<file path="src/rtl/lcd_seq_pkg.sv">
// lcd_seq_pkg: shared definitions for the character-LCD refresh sequencer.
//   seq_state_t  - sequencer state encoding
//   INIT_CMDS    - HD44780 init command list (4-bit mode, entry mode, display on, clear)
//   SET_ADDR_*   - DDRAM set-address commands for line 1 / line 2
//   LINE2_BASE   - first DDRAM address of line 2
package lcd_seq_pkg;

  typedef enum logic [3:0] {
    PWRUP,
    INIT,
    CLR_WAIT,
    IDLE,
    ADDR1,
    FETCH1,
    SEND1,
    ADDR2,
    FETCH2,
    SEND2
  } seq_state_t;

  localparam int unsigned INIT_LEN = 4;
  localparam logic [7:0] INIT_CMDS [INIT_LEN] = '{8'h28, 8'h06, 8'h0C, 8'h01};
  localparam logic [1:0] INIT_LAST = 2'(INIT_LEN - 1);

  localparam logic [7:0] SET_ADDR_L1 = 8'h80;
  localparam logic [7:0] SET_ADDR_L2 = 8'hC0;
  localparam logic [7:0] LINE2_BASE  = 8'h40;

endpackage

</file>
<file path="src/rtl/lcd_wait_timer.sv">
// lcd_wait_timer: loadable down-counter used for the power-up and clear waits.
//   clk, rst_n - clock, asynchronous active-low reset (count returns to RST_VAL)
//   load       - load load_val into the counter (has priority over counting)
//   load_val   - value to load
//   en         - decrement by one per cycle while non-zero
//   done       - counter is at zero
module lcd_wait_timer #(
  parameter int unsigned RST_VAL = 0
) (
  input  logic        clk,
  input  logic        rst_n,
  input  logic        load,
  input  logic [31:0] load_val,
  input  logic        en,
  output logic        done
);

  logic [31:0] count;

  always_ff @(posedge clk or negedge rst_n) begin
    if (!rst_n) begin
      count <= 32'(RST_VAL);
    end else if (load) begin
      count <= load_val;
    end else if (en && (count != '0)) begin
      count <= count - 32'd1;
    end
  end

  assign done = (count == '0);

endmodule

</file>
<file path="src/rtl/lcd_refresh_sequencer.sv">
// lcd_refresh_sequencer: power-up wait, HD44780 init, then full-screen
// refreshes (line 1 at DDRAM 0x00.., line 2 at 0x40..) on request.
//   CLK, RST_N   - clock, asynchronous active-low reset
//   REFRESH_REQ  - one-cycle refresh request (collapsed into a pending flag when busy)
//   LCD_INDEX    - DDRAM position presented to the char lookup
//   LCD_CHAR     - character for LCD_INDEX, latched once per position
//   CMD_VALID/CMD_READY/CMD_RS/CMD_DATA - byte handshake towards the LCD driver
//   BUSY         - high in every state except IDLE
//   ERR          - sticky ready-timeout flag
// Optional feature: define LCD_SEQ_TIMEOUT_EN to enable the ready timeout;
// without it the sequencer waits on CMD_READY indefinitely and ERR is 0.
module lcd_refresh_sequencer
  import lcd_seq_pkg::*;
#(
  parameter int unsigned PWRUP_CYCLES = 750000,
  parameter int unsigned CLR_CYCLES   = 82000,
  parameter int unsigned LINE1_LEN    = 14,
  parameter int unsigned LINE2_LEN    = 8,
  parameter int unsigned TMO_CYCLES   = 1000000
) (
  input  logic       CLK,
  input  logic       RST_N,
  input  logic       REFRESH_REQ,
  output logic [7:0] LCD_INDEX,
  input  logic [7:0] LCD_CHAR,
  output logic       CMD_VALID,
  output logic       CMD_RS,
  output logic [7:0] CMD_DATA,
  input  logic       CMD_READY,
  output logic       BUSY,
  output logic       ERR
);

  localparam logic [7:0] L1_LAST = 8'(LINE1_LEN - 1);
  localparam logic [7:0] L2_LAST = LINE2_BASE + 8'(LINE2_LEN - 1);

  seq_state_t  state, state_nxt;
  logic [1:0]  init_idx;
  logic [7:0]  data_q;
  logic        pending;
  logic        gap;
  logic        xfer;
  logic        tmo_hit;
  logic        tmr_load;
  logic        tmr_en;
  logic        tmr_done;
  logic [31:0] tmr_load_val;

  assign xfer = CMD_VALID & CMD_READY;

  // ---------------------------------------------------------------- timeout
`ifdef LCD_SEQ_TIMEOUT_EN
  logic [31:0] tmo_cnt;
  logic        err_q;

  assign tmo_hit = CMD_VALID && !CMD_READY && (tmo_cnt == 32'(TMO_CYCLES - 1));

  always_ff @(posedge CLK or negedge RST_N) begin
    if (!RST_N) begin
      tmo_cnt <= '0;
      err_q   <= 1'b0;
    end else begin
      if (CMD_VALID && !CMD_READY && !tmo_hit) tmo_cnt <= tmo_cnt + 32'd1;
      else                                     tmo_cnt <= '0;
      if (tmo_hit) err_q <= 1'b1;
    end
  end

  assign ERR = err_q;
`else
  logic unused_tmo;
  assign unused_tmo = ^32'(TMO_CYCLES);
  assign tmo_hit    = 1'b0;
  assign ERR        = 1'b0;
`endif

  // ------------------------------------------------------------ wait timer
  // Reloaded with CLR_CYCLES when the clear command is accepted, and with
  // PWRUP_CYCLES when a timeout forces a full re-init.
  assign tmr_load     = (state == INIT && xfer && init_idx == INIT_LAST) || tmo_hit;
  assign tmr_load_val = tmo_hit ? 32'(PWRUP_CYCLES) : 32'(CLR_CYCLES);
  assign tmr_en       = (state == PWRUP) || (state == CLR_WAIT);

  lcd_wait_timer #(
    .RST_VAL (PWRUP_CYCLES)
  ) u_wait_timer (
    .clk      (CLK),
    .rst_n    (RST_N),
    .load     (tmr_load),
    .load_val (tmr_load_val),
    .en       (tmr_en),
    .done     (tmr_done)
  );

  // ---------------------------------------------------------- state register
  always_ff @(posedge CLK or negedge RST_N) begin
    if (!RST_N) state <= PWRUP;
    else        state <= state_nxt;
  end

  // -------------------------------------------------------------- next state
  always_comb begin
    state_nxt = state;
    case (state)
      PWRUP:    if (tmr_done) state_nxt = INIT;
      INIT:     if (xfer && init_idx == INIT_LAST) state_nxt = CLR_WAIT;
      CLR_WAIT: if (tmr_done) state_nxt = IDLE;
      IDLE:     if (REFRESH_REQ || pending) state_nxt = ADDR1;
      ADDR1:    if (xfer) state_nxt = FETCH1;
      FETCH1:   state_nxt = SEND1;
      SEND1:    if (xfer) state_nxt = (LCD_INDEX == L1_LAST) ? ADDR2 : FETCH1;
      ADDR2:    if (xfer) state_nxt = FETCH2;
      FETCH2:   state_nxt = SEND2;
      SEND2:    if (xfer) state_nxt = (LCD_INDEX == L2_LAST) ? IDLE : FETCH2;
      default:  state_nxt = PWRUP;
    endcase
    if (tmo_hit) state_nxt = PWRUP;
  end

  // ---------------------------------------------------------------- datapath
  always_ff @(posedge CLK or negedge RST_N) begin
    if (!RST_N) begin
      init_idx  <= '0;
      LCD_INDEX <= '0;
      data_q    <= '0;
      pending   <= 1'b0;
      gap       <= 1'b0;
    end else begin
      // Forces CMD_VALID low for the cycle after every accepted byte.
      gap <= xfer;

      if (tmo_hit) begin
        init_idx <= '0;
        pending  <= 1'b1;
      end else begin
        if (state == INIT && xfer)
          init_idx <= (init_idx == INIT_LAST) ? '0 : init_idx + 2'd1;

        if (state == CLR_WAIT && tmr_done) pending <= 1'b1;
        else if (state == IDLE)            pending <= 1'b0;
        else if (REFRESH_REQ)              pending <= 1'b1;
      end

      case (state)
        ADDR1:   if (xfer) LCD_INDEX <= '0;
        ADDR2:   if (xfer) LCD_INDEX <= LINE2_BASE;
        SEND1:   if (xfer && LCD_INDEX != L1_LAST) LCD_INDEX <= LCD_INDEX + 8'd1;
        SEND2:   if (xfer && LCD_INDEX != L2_LAST) LCD_INDEX <= LCD_INDEX + 8'd1;
        FETCH1,
        FETCH2:  data_q <= LCD_CHAR;
        default: ;
      endcase
    end
  end

  // ----------------------------------------------------------------- outputs
  always_comb begin
    CMD_VALID = 1'b0;
    CMD_RS    = 1'b0;
    CMD_DATA  = '0;
    BUSY      = (state != IDLE);
    case (state)
      INIT: begin
        CMD_VALID = !gap;
        CMD_DATA  = INIT_CMDS[init_idx];
      end
      ADDR1: begin
        CMD_VALID = !gap;
        CMD_DATA  = SET_ADDR_L1;
      end
      ADDR2: begin
        CMD_VALID = !gap;
        CMD_DATA  = SET_ADDR_L2;
      end
      SEND1,
      SEND2: begin
        CMD_VALID = !gap;
        CMD_RS    = 1'b1;
        CMD_DATA  = data_q;
      end
      default: ;
    endcase
  end

endmodule

</file>
<file path="config.mk">
export PLATFORM = asap7
export DESIGN_NAME = lcd_refresh_sequencer
export DESIGN_NICKNAME = d
export VERILOG_FILES = /design/src/rtl/lcd_seq_pkg.sv /design/src/rtl/lcd_wait_timer.sv /design/src/rtl/lcd_refresh_sequencer.sv
export SDC_FILE = /design/constraint.sdc
export NUM_CORES = 1
export LEC_CHECK = 0
export ABC_AREA = 0
export BUFFER_PORTS_ARGS = -buffer_cell BUFx2_ASAP7_75t_R
export CORE_AREA = 1 1 15.8 8.7
export CORNER = TC
export DETAILED_ROUTE_END_ITERATION = 8
export DIE_AREA = 0 0 16.8 9.7
export GPL_ROUTABILITY_DRIVEN = 0
export PLACE_DENSITY = 0.82
export SYNTH_ARGS = -nofsm -noshare
export SYNTH_HDL_FRONTEND = slang
export SYNTH_HIERARCHICAL = 1
export SYNTH_MINIMUM_KEEP_SIZE = 0
export SYNTH_SLANG_ARGS = --single-unit
</file>
<file path="constraint.sdc">
# times in ps, capacitances in fF
create_clock -name CLK -period 455 [get_ports CLK]
set_input_delay 68.25 -clock CLK [delete_from_list [all_inputs] [get_ports CLK]]
set_output_delay 68.25 -clock CLK [all_outputs]
set_load 1 [all_outputs]
</file>
==> results list, run 1 <==
- The worst setup path is of the flop to output port kind.
- Of the total synthesized cell area, the portion taken by AND, OR, NAND and NOR gates is 0.294.
* Final max-slew violation count: 0
- In the final layout, the share of cells above drive strength 1 is 0.272.
- The path class of the tightest hold or removal check is primary input to flop.
- During placement, the flow inserted port buffers numbering 30.
- Counting I/O delays and the setup requirement, the final critical path takes about 440 ps.
* Crit path setup slack, layout: about 12 ps
- Total instance count after detailed placement: approximately 600
* Setup violators final: 0
* Synthesized-area fraction occupied by xor and xnor cells: 0.0213
- RR Startpoint: state[2]$_DFFE_PN0P_
* Sw Share: 0.312
* Inserted Diodes: 0
- Arrival time reported for the critical path endpoint: between 300 and 400 ps
* Routed length per instance: 2.11 um
- The worst hold path begins at LCD_CHAR[3].
- The layout has about 600 filler cells.
* Kind of cell adding the most delay to the critical path: buffers and inverters
- Multi-input gate area in the final layout: between 30 and 40 um2
* Wire length of the first global-routing pass: between 2 and 2.5 mm
* FF+latch count, synth: between 50 and 60
* Post-DP Area: roughly 66 um2
- Worst setup slack for register-to-register paths: 13 ps
- For the worst setup path, the data required time is between 300 and 400 ps.
- Peak supply drop: between 0.001 and 0.0015 V
- In this run the worst path has a maximum fanout of 14.
- In this run the number of H-tree levels came out at 2.
- YS warnings: 33
- Based on the critical path, the design can be clocked at up to 2.26 GHz.
* Power dissipated by switching net loads: a little under 0.06 mW
- The root buffer cell chosen for the clock tree is BUFx4_ASAP7_75t_R.
* DRC violation count after routing: 0
* Horiz. Die Dim: ~17 um
- Distinct cell type count of the synthesized netlist: between 40 and 50
- The via count of the first global-routing pass is between 4k and 5k.
* Final Cell Area: around 68 um2
* Proportion of netlist area held by the largest area contributor: 0.352
- Status: complete, no violations
* Mean post-synth cell area: 0.137 um2
- Dominant combinational cell family by area after synthesis: simple AND/OR/NAND/NOR gates
- Cell breakdown of the critical path: BUFx3, NOR2x1, AO22x1, INVx1, OAI21x1, BUFx2
- Starting density of the core: 0.540
* Flip-flop cell with the highest count after synthesis: DFFASRHQNx1_ASAP7_75t_R
- The number of hold buffers added after CTS was 0.
- Setup repair after global routing left no endpoint under its margin.
* Vias per std cell: a little under 8
- Hold endpoint: data_q[3]$_DFFE_PN0P_
- Count of instances resized after the clock tree is built: 0
- In this run the deepest clock path goes through 2 buffers.
- 32 I/O pins were placed.
- Part of the power in registers: 0.477
- Clock-pin slew was measured on the worst setup and hold paths at between 30 and 40 ps.
* Pin count of the biggest net entering global routing: 41
- Drt first pass iters: 4
* Worst Setup End Kind: output port
* Worst Setup Slack post-DPL: 20.6 ps
* Leakage power: roughly 61 nW
* Adder and majority cell fraction of the synthesized area: 0
* Number of gates on the worst path with buffers counted: 6
- The number of hold violations in the final report came to 0.
* Initial detailed-routing violation count: 170
- Synth Instances: between 400 and 500
- Internal power: approximately 0.13 mW
- Total negative slack: 0 ps
* Sequential standard cell area: about 21 um2
* Most area-hungry cell type in the Yosys netlist: DFFASRHQNx1_ASAP7_75t_R
- Area Growth Syn to Fin: 12.5%
* Relative slew slack: 0.358
* Synthesized-area fraction occupied by ao, oa, aoi and oai cells: 0.248
- After synthesis, the cell types taking the most area are DFFASRHQNx1_ASAP7_75t_R 35%, NAND2x1_ASAP7_75t_R 4.8%, OR3x1_ASAP7_75t_R 4.1%, OA21x2_ASAP7_75t_R 3.7%, INVx1_ASAP7_75t_R 3.7%.
* Count of clock tree sinks: 56
- Area enclosed by the die boundary: approximately 160 um2
* Cell with the biggest individual delay on the critical path: AO22x1_ASAP7_75t_R
- The routed layout has ~4.8k vias.
- Worst Tran Pin Value: a little over 200 ps
- Dividing the final minimum period by the clock period gives 0.973.
* Worst Path Buf+Inv: 3
* Relative contribution of the clock network to total power: 0.470
- The count of nets left with antenna violations once routing finished came out at 0.
- The die is ~9.7 um tall.
* Aggregate global-route resource usage: 0.0962
- For this run, the post-layout net count is 567.
- Worst Clk Skew: approximately 4.7 ps
- Netlist area before placement: 60.2 um2
- Summed over all layers, the global routing overflow is 0.
- Worst Hold Margin: between 20 and 25 ps
- Share of total power in combinational logic: 0.053
- The count of cells in the finished layout, fillers not included, comes to just over 600.
- For this run, asynchronously set or reset flops after synthesis account for 1.00.
* Sequential cell area fraction in the yosys report: 0.352
- Area of the core region: about 110 um2
- In this run the critical register-to-register path is captured at u_wait_timer/count[7]$_DFFE_PN1P_.
- Measured in cells, the most critical reg-to-reg path has a length of 11.
* Max-cap check violation count: 0
- Number of buffers added for setup after CTS: 0
- Post-Route WL: 1.29 mm
- Startpoint types: flop
* HPWL after DPL: about 940 um
* Clock latency reported for the late side of the worst-skew pair: ~62 ps
- Dividing total power by cell area gives a power density of roughly 2800 mW/mm2.
* Slowest stage delay, CP: 80 ps
* TritonCTS buffer count: 5
- The worst hold path was traced through 2 stages.
- Number of placement rows: 28
* TritonCTS clock tree: done
-- registers in the layout, indices dropped and copies added, names as in the netlist --
name / count
LCD_INDEX: 8
data_q: 8
gap: 1
init_idx: 2
pending: 1
state: 4
u_wait_timer/count: 32
-- power groups by stage --
stage	combinational (mW)	clock (mW)	sequential [mW]
floorplan	0.00472	0	0.0938
global placement	0.00964	0	0.0938
detailed placement	0.00971	0	0.0938
CTS	0.00972	0.0888	0.0905
global route	0.0110	0.0933	0.0904
finish	0.0100	0.0890	0.0905
-- worst reg2reg max path: cells and delay by family, from the launching register on --
family | cells | stage delay (ps)
compound gates | 5 | 189
buf+inv | 4 | 111
flops | 1 | 83
simple gates | 2 | 44
-- routing by layer --
metal	GRT usage	wire length (um)	vias to the layer above
M3	0.160	550	432
M2	0.269	514	2582
M6	0	0	0
M7	0	0	-
M5	0.0184	23	0
M1	-	-	1727
M4	0.0274	202	29
-- cells in the mapped netlist, types with 3 or more instances --
cell type,n
OR4x1_ASAP7_75t_R,10
NAND2x1_ASAP7_75t_R,33
BUFx3_ASAP7_75t_R,4
OR2x2_ASAP7_75t_R,5
INVx1_ASAP7_75t_R,51
AND5x1_ASAP7_75t_R,9
NOR2x1_ASAP7_75t_R,9
AND4x1_ASAP7_75t_R,16
AO221x1_ASAP7_75t_R,7
AO31x2_ASAP7_75t_R,6
AND3x1_ASAP7_75t_R,22
OA221x2_ASAP7_75t_R,5
BUFx2_ASAP7_75t_R,14
AOI21x1_ASAP7_75t_R,4
OAI21x1_ASAP7_75t_R,17
AO22x1_ASAP7_75t_R,4
OA211x2_ASAP7_75t_R,14
AND2x2_ASAP7_75t_R,25
OR3x1_ASAP7_75t_R,28
AO32x1_ASAP7_75t_R,6
BUFx6f_ASAP7_75t_R,8
AO21x1_ASAP7_75t_R,20
DFFASRHQNx1_ASAP7_75t_R,56
OAI22x1_ASAP7_75t_R,7
XNOR2x2_ASAP7_75t_R,5
NAND3x1_ASAP7_75t_R,9
OA21x2_ASAP7_75t_R,22
XOR2x2_ASAP7_75t_R,3
-- cell families after synthesis --
family,count (synthesis)
AND/OR/NAND/NOR,177
AO/OA/AOI/OAI,118
buffers and inverters,79
flip-flops,56
XOR/XNOR,8
other,3
-- per-stage QoR --
stage,power (mW),util
final,0.190,0.608
after global routing,0.195,0.608
after CTS,0.189,0.603
after detailed placement,0.104,0.594
after global placement,0.103,0.594
after floorplan,0.0986,-
-- cell type report --
type	count	area share
clock buffer	7	0.0131
clock inverter	1	0.00172
inverter	53	0.0349
multi-input combinational	303	0.502
sequential	56	0.313
tap	56	0.0241
tie	91	0.0588
timing repair buffer	45	0.0525
-- worst max path at each step --
stage,to,from,slack (ps)
final,CMD_DATA[6],state[1]$_DFFE_PN0P_,12
after global routing,u_wait_timer/count[7]$_DFFE_PN1P_,state[2]$_DFFE_PN0P_,1
after CTS,u_wait_timer/count[8]$_DFFE_PN1P_,state[0]$_DFFE_PN0P_,16
after detailed placement,u_wait_timer/count[8]$_DFFE_PN1P_,state[0]$_DFFE_PN0P_,21
after global placement,u_wait_timer/count[7]$_DFFE_PN1P_,state[2]$_DFFE_PN0P_,32
after floorplan,u_wait_timer/count[21]$_DFFE_PN0P_,state[0]$_DFFE_PN0P_,40
-- placed cells by master, fill, tap and decap left out, types with 2 or more instances in the layout --
cell type,n
OR5x1_ASAP7_75t_R,2
XOR2x2_ASAP7_75t_R,3
OR2x2_ASAP7_75t_R,5
DFFASRHQNx1_ASAP7_75t_R,56
AOI221x1_ASAP7_75t_R,2
AO221x1_ASAP7_75t_R,7
AND5x1_ASAP7_75t_R,9
AND4x1_ASAP7_75t_R,16
OR2x4_ASAP7_75t_R,2
AO221x2_ASAP7_75t_R,2
AND5x2_ASAP7_75t_R,2
AO32x1_ASAP7_75t_R,6
OA21x2_ASAP7_75t_R,22
OAI21x1_ASAP7_75t_R,17
NAND2x1_ASAP7_75t_R,33
AND2x2_ASAP7_75t_R,25
AND3x1_ASAP7_75t_R,22
NOR2x1_ASAP7_75t_R,9
INVx1_ASAP7_75t_R,51
AO22x1_ASAP7_75t_R,4
BUFx4_ASAP7_75t_R,5
NAND3x1_ASAP7_75t_R,9
OA221x2_ASAP7_75t_R,5
XNOR2x2_ASAP7_75t_R,5
TIEHIx1_ASAP7_75t_R,60
OR3x1_ASAP7_75t_R,28
BUFx3_ASAP7_75t_R,14
AOI21x1_ASAP7_75t_R,4
OR4x1_ASAP7_75t_R,10
OAI22x1_ASAP7_75t_R,7
OA211x2_ASAP7_75t_R,14
AO21x1_ASAP7_75t_R,20
AO31x2_ASAP7_75t_R,6
BUFx2_ASAP7_75t_R,30
TIELOx1_ASAP7_75t_R,31
Note: power is estimated with default switching activity, not from simulation.
==> run 2: changes to the inputs <==
- PLACE_DENSITY: 0.82 -> 0.78
==> run 2 against run 1 <==
Compared with the run above:
- flip-flop and latch count stayed put
- register-to-register slack worse by 3 ps
- critical path depth is 5 higher
- sequential share of layout area is 0.18 points higher
- non-clock buffer count is 2 lower
- critical path type is now flop to flop
==> results list, run 2 (synthesis gave the netlist of run 1 again) <==
- Peak supply drop: 0.00141 V (+10%)
- The share of power burned in combinational logic is 0.055 (+0.002).
- The register clock-pin slew on the reported worst setup and hold paths came to 34 ps (about the same).
* Worst setup slack for register-to-register paths: 10 ps (-3 ps)
- Final max-slew violation count: 0 (unchanged)
- The via count of the first global-routing pass is 4179 (-0.55%).
- Leaving out fill and tap cells, the most frequent cells in the layout are 60 x TIEHIx1_ASAP7_75t_R, 56 x DFFASRHQNx1_ASAP7_75t_R, 51 x INVx1_ASAP7_75t_R.
- The standby leakage power is 60.2 nW (-1.4%).
* Arrival time reported for the critical path endpoint: 488 ps (+114 ps)
- The half-perimeter wire length after placement was 944 um (+0.70%).
- Residual antenna-violating net count after detailed routing: 0 (unchanged)
- Post-DP Area: 66.5 um2 (+0.40%)
- The number of hold violations in the final report was 0 (unchanged).
- Max-cap check violation count: 0 (unchanged)
- The post-placement cell count came to 602 (+0.50%).
- Relative to the synthesized area, the layout overhead comes to 11.8%.
- Maximum number of buffers from clock root to sink: 2 (unchanged)
* Startpoint types: flop
- The area enclosed by the die boundary was 163 um2 (unchanged).
- TritonCTS built the clock tree.
- Terminus of the critical flop-to-flop path: u_wait_timer/count[7]$_DFFE_PN1P_
- Worst Clk Skew: 6.02 ps (+1.36 ps)
- The worst setup slack before clock tree synthesis was 22.8 ps (+2.30 ps).
- The number of diodes was 0 (unchanged).
* Hold_buf cts: 0 (unchanged)
- The startpoint identified for the worst register-to-register timing path is state[2]$_DFFE_PN0P_.
- The post-CTS setup repair buffer count was 0 (unchanged).
- The portion of total power attributed to sequential cells is 0.503 (+0.026).
* Vertical die dimension: 9.70 um (unchanged)
- Final nets: 565 (-0.35%)
* DRC violation count after routing: 0 (unchanged)
* Internal power: 0.122 mW (-6.6%)
- Cell count of the worst hold path: 2 (unchanged)
- Ranked by flip-flop count, first place goes to u_wait_timer/count.
- Total number of H-tree levels: 2 (unchanged)
* Relative slew slack: 0.424 (+0.0659)
* DR vias: 4780 (+0.21%)
- Relative contribution of the clock network to total power: 0.442 (-0.028)
* FF-to-FF path depth: 11 (unchanged)
* Most common library cell in the layout ignoring fill and taps: TIEHIx1_ASAP7_75t_R
* Worst Tran Pin Value: 184 ps (-21.1 ps)
* Cell area power density: 2670 mW/mm2 (-4.5%)
- Largest registers: u_wait_timer/count: 32 flops, LCD_INDEX: 8 flops, data_q: 8 flops
- The footprint of the multi-input gates was 34.0 um2 (unchanged).
- The count of boundary I/O pins came to 32 (unchanged).
* Aggregate global-route resource usage: 0.0947 (-0.00150)
- Pin count of the biggest net entering global routing: 39 (-4.9%)
* Post-Route WL: 1.28 mm (-1.1%)
* Crit path setup slack, layout: 9.55 ps (-2.52 ps)
- Setup repair after global routing missed its margin: false
* Required @ worst endpoint: 498 ps (+111 ps)
* Post-Layout Cell Count: 610 (-0.33%)
* Area of the core region: 111 um2 (unchanged)
* Clock latency reported for the late side of the worst-skew pair: 62 ps (about the same)
* Sequential standard cell area: 21.2 um2 (unchanged)
- Post-route total power: 0.180 mW (-5.0%)
- Highest achievable clock rate: 2.24 GHz (-0.56%)
* Root buffer cell: BUFx4_ASAP7_75t_R
- The switching portion of total power is 0.324 (+0.0116).
- Critical Path Fanout Max: 38 (+24)
- The total overflow reported by the global router was 0 (unchanged).
* Power dissipated by switching net loads: 0.0583 mW (-1.5%)
- Number of port buffers: 30 (unchanged)
* Number of filler instances in the final layout: 596 (-0.83%)
- Worst Hold Margin: 22.0 ps (-0.620 ps)
* Count of instances resized after the clock tree is built: 0 (unchanged)
- Horiz. Die Dim: 16.8 um (unchanged)
* Core utilization of the finished layout: 0.604 (-0.00340)
* Start point of the critical path: state[2]$_DFFE_PN0P_
- The number of cell rows is 28 (unchanged).
- The clock sink count was 56 (unchanged).
- The number of violations reported at the end of detailed-routing iteration 0 is 175 (+2.9%).
- Worst Setup End Kind: flop
- The final-layout setup total negative slack is 0 ps (unchanged).
- Starting density of the core: 0.540 (unchanged)
- Final clock period utilization by the worst path: 0.979 (+0.00553)
- Vias per std cell: 7.84 (+0.54%)
* Shortest clock period the worst path allows after layout: 445 ps (+2.52 ps)
- The number of flip-flops under the largest register name was 32 (unchanged).
- The CTS buffer count was 5 (unchanged).
- Launch point of the worst hold path: LCD_CHAR[3]
- The first-pass GRT wire length is 2.04 mm (-1.7%).
* Hold endpoint: data_q[3]$_DFFE_PN0P_
- Critical Setup Path Class: flop to flop
- The fraction of layout instances using a drive strength above 1 was 0.269 (-0.00263).
* Routed length per instance: 2.10 um (-0.76%)
- Status: complete, no violations
- Drt first pass iters: 4 (unchanged)
- Final Cell Area: 67.4 um2 (-0.56%)
- Setup violators final: 0 (unchanged)
- The worst hold path belongs to the class primary input to flop.
run 2: cell count changes in the layout (fill, tap and decap cells not counted), sizes merged:
| cell | before | now |
|---|---|---|
| BUF | 52 | 49 |
| INV | 54 | 55 |
run 2: area by class of cell:
| class | instances | area share |
|---|---|---|
| clock buffer | 6 | 0.0102 |
| clock inverter | 2 | 0.00260 |
| inverter | 53 | 0.0351 |
| multi-input combinational | 303 | 0.504 |
| sequential | 56 | 0.315 |
| tap | 56 | 0.0242 |
| tie | 91 | 0.0591 |
| timing repair buffer | 43 | 0.0494 |
run 2: worst max path at each step:
stage	end	slack, ps	depth (start not counted)
floorplan	u_wait_timer/count[21]$_DFFE_PN0P_	40	14
global placement	u_wait_timer/count[7]$_DFFE_PN1P_	32	11
detailed placement	u_wait_timer/count[7]$_DFFE_PN1P_	23	11
CTS	u_wait_timer/count[7]$_DFFE_PN1P_	21	11
global route	u_wait_timer/count[7]$_DFFE_PN1P_	4	11
finish	u_wait_timer/count[7]$_DFFE_PN1P_	10	11
run 2: worst max-delay path: stages, from the launching register on:
cell and delay [ps]:
DFFASRHQNx1_ASAP7_75t_R 84, INVx3_ASAP7_75t_R 20, OA211x2_ASAP7_75t_R 51, OA211x2_ASAP7_75t_R 43, INVx1_ASAP7_75t_R 11, OR3x1_ASAP7_75t_R 25, NOR2x1_ASAP7_75t_R 16, INVx1_ASAP7_75t_R 17
BUFx3_ASAP7_75t_R 59, OA21x2_ASAP7_75t_R 43, OA21x2_ASAP7_75t_R 21, AO221x1_ASAP7_75t_R 20
run 2: power by group through the flow:
stage          clock, mW  combinational (mW)  sequential, mW
5_1_grt           0.0839              0.0108          0.0904
4_1_cts           0.0801             0.00964          0.0905
6_report          0.0796             0.00989          0.0905
3_5_place_dp           0             0.00964          0.0938
2_1_floorplan          0             0.00472          0.0938
3_3_place_gp           0             0.00952          0.0938
run 2: routing by layer:
layer	GRT usage	wire, um
M7	0	0
M6	0	0
M5	0.0184	23
M4	0.0245	199
M3	0.153	520
M2	0.272	534
==> run 3: changes to the inputs <==
- CORE_AREA: 1 1 15.8 8.7 -> 1 1 22.3 11.9
- DIE_AREA: 0 0 16.8 9.7 -> 0 0 23.3 12.9
- PLACE_DENSITY: 0.78 -> 0.46
==> run 3 against run 2 <==
Compared with the run above:
- global-route usage is 3.4 points lower
- worst setup slack better by 8.8 ps
- via count is 0.61% lower
- routed wire length is 18% higher
- maximum frequency is 2.0% higher
- first-iteration DRC count is 32% lower
==> results list, run 3 (synthesis gave the netlist of run 1 again) <==
- The cell count of the worst reg-to-reg path was 11 (unchanged).
- Number of port buffers: 30 (unchanged)
- Shortest clock period the worst path allows after layout: 437 ps (-8.80 ps)
- Terminus of the critical flop-to-flop path: u_wait_timer/count[8]$_DFFE_PN1P_
- Worst Setup Slack post-DPL: 26.2 ps (+3.39 ps)
- The cell sitting at the root of the clock tree is a BUFx4_ASAP7_75t_R.
- The total setup violations reported at the end of the flow was 0 (unchanged).
* Post-DP Area: 66.9 um2 (+0.66%)
- Cell count of the worst hold path: 2 (unchanged)
- Highest achievable clock rate: 2.29 GHz (+2.0%)
- Initial detailed-routing violation count: 119 (-32%)
- Setup repair after global routing missed its margin: false
- Cell breakdown of the critical path: BUFx3, NOR2x1, AO22x1, INVx1, OAI21x1, BUFx2
- The worst register-to-register path begins at state[1]$_DFFE_PN0P_.
- Slowest stage delay, CP: 80 ps (-4 ps)
* Maximum number of buffers from clock root to sink: 2 (unchanged)
- Total number of H-tree levels: 2 (unchanged)
- The logic depth of the worst setup path including buffers came to 6 (-5).
* Final max-slew violation count: 0 (unchanged)
- Area Growth Syn to Fin: 12.5%
* Routed length per instance: 2.39 um (+14%)
* Critical Path Fanout Max: 14 (-63%)
* HPWL after DPL: 1.11 mm (+18%)
- The flow ran to the end, and the final reports show no timing, DRC or antenna violations.
- The M4 usage in global routing was 0.0175 (-0.00697).
- Via count of the first global-routing pass: 3930 (-6.0%)
* TritonCTS clock tree: done
- Start point of the critical path: state[1]$_DFFE_PN0P_
* TritonCTS buffer count: 5 (unchanged)
- The final wirelength is 1.51 mm (+18%).
- Total instance count after detailed placement: 623 (+3.5%)
* Final nets: 562 (-0.53%)
* Clock-pin transition on the worst setup and hold timing paths: 30 ps (-3 ps)
- Vias per std cell: 7.53 (-3.9%)
* Number of placed I/O pins: 32 (unchanged)
- Count of instances resized after the clock tree is built: 0 (unchanged)
- Total negative slack: 0 ps (unchanged)
- The height of the die is 12.9 um (+33%).
* Hold_buf cts: 0 (unchanged)
* Post-route total power: 0.180 mW (+0.12%)
- The cell family contributing the most delay on the critical path is buffers and inverters.
* GR Util M3: 0.0864 (-0.0671)
- Max FFs per register: 32 (unchanged)
- Worst Path Buf+Inv: 3 (-1)
- The power per cell area was 2660 mW/mm2 (-0.48%).
- Number of filler instances in the final layout: 1086 (+82%)
- The number of maximum-capacitance violations came to 0 (unchanged).
* Worst Tran Pin Value: 226 ps (+41.9 ps)
* Area of the core region: 229 um2 (+110%)
- The standby leakage power was 59.5 nW (-1.1%).
* Final clock period utilization by the worst path: 0.960 (-0.0193)
- Post-Layout Cell Count: 631 (+3.4%)
- Most common library cell in the layout ignoring fill and taps: TIEHIx1_ASAP7_75t_R
- The critical path is of the flop to output port type.
* DR vias: 4751 (-0.61%)
* Total congestion overflow: 0 (unchanged)
- Wire length of the first global-routing pass: 2.24 mm (+10%)
* Share of final-layout standard cells stronger than drive strength 1: 0.265 (-0.00398)
- The post-CTS setup repair buffer count is 0 (unchanged).
* Final Cell Area: 67.8 um2 (+0.61%)
- The data arrival at the endpoint of the critical path came to 368 ps (-120 ps).
- Peak supply drop: 0.000955 V (-32%)
- The number of nets with antenna violations after routing came to 0 (unchanged).
- The maximum number of pins on one net before global-route repair came to 44 (+13%).
- Counting flops per register, the top entry is u_wait_timer/count.
- The layer flagged by global routing as most heavily used is M2.
- Hold Vio Cnt, Final: 0 (unchanged)
* Largest registers: u_wait_timer/count: 32 flops, LCD_INDEX: 8 flops, data_q: 8 flops
* Worst Setup End Kind: output port
- Core utilization of the finished layout: 0.296 (-0.309)
- The M2 usage was 0.187 (-0.0845).
- The count of unresolved DRC violations after routing was 0 (unchanged).
- Area enclosed by the die boundary: 301 um2 (+84%)
* Timing endpoint of the critical path: CMD_DATA[6]
* Clock latency reported for the late side of the worst-skew pair: 63 ps (about the same)
- Startpoint types: flop
- The worst clock skew on the final layout is 4.92 ps (-1.10 ps).
- The horizontal die dimension came to 23.3 um (+39%).
- Count of clock tree sinks: 56 (unchanged)
* Inserted Diodes: 0 (unchanged)
* Required @ worst endpoint: 387 ps (-111 ps)
- The starting density of the core was 0.263 (-0.278).
* Crit path setup slack, layout: 18.3 ps (+8.80 ps)
- In the layout the commonest cells are 60 x TIEHIx1_ASAP7_75t_R, 56 x DFFASRHQNx1_ASAP7_75t_R, 51 x INVx1_ASAP7_75t_R.
- Relative slew slack: 0.293 (-0.131)
* Cell with the biggest individual delay on the critical path: DFFASRHQNx1_ASAP7_75t_R
- The worst hold path belongs to the class primary input to flop.
- The detailed-routing iteration count for the pre-antenna-repair pass is 3 (-1).
* Worst Hold Margin: 23.5 ps (+1.46 ps)
* Worst setup slack for register-to-register paths: 20 ps (+10 ps)
* Number of placement rows: 40 (+43%)
- Aggregate global-route resource usage: 0.0610 (-0.0337)
[run 3: where the power goes]
part                    switching, mW  leakage, nW  total [mW]  internal, mW
Sequential     0.00000000000000000480         8.93      0.0905        0.0905
Combinational                 0.00835         49.6     0.00993       0.00153
Clock                          0.0480        0.972      0.0798        0.0318
[run 3: routing by layer]
layer,vias up,wire [um]
M1,1717,-
M2,2742,818
M3,260,558
M4,32,109
M5,0,24
M6,0,0
M7,-,0
[run 3: area by class of cell]
class	count	area, um2	area share
repair buffers	40	3.06	0.0452
clock buffers	8	0.831	0.0123
well taps	80	2.33	0.0344
multi-input cells	303	34.0	0.501
tie cells	91	3.98	0.0587
flip-flops and latches	56	21.2	0.313
inverters	53	2.36	0.0349
[run 3: worst min path at each step]
stage	to	start	slack, ps
floorplan	u_wait_timer/count[12]$_DFFE_PN1P_	RST_N	42
global placement	LCD_INDEX[3]$_DFFE_PN0P_	LCD_INDEX[3]$_DFFE_PN0P_	60
detailed placement	LCD_INDEX[3]$_DFFE_PN0P_	LCD_INDEX[3]$_DFFE_PN0P_	61
CTS	data_q[4]$_DFFE_PN0P_	LCD_CHAR[4]	20
global route	data_q[1]$_DFFE_PN0P_	LCD_CHAR[1]	18
finish	data_q[4]$_DFFE_PN0P_	LCD_CHAR[4]	23
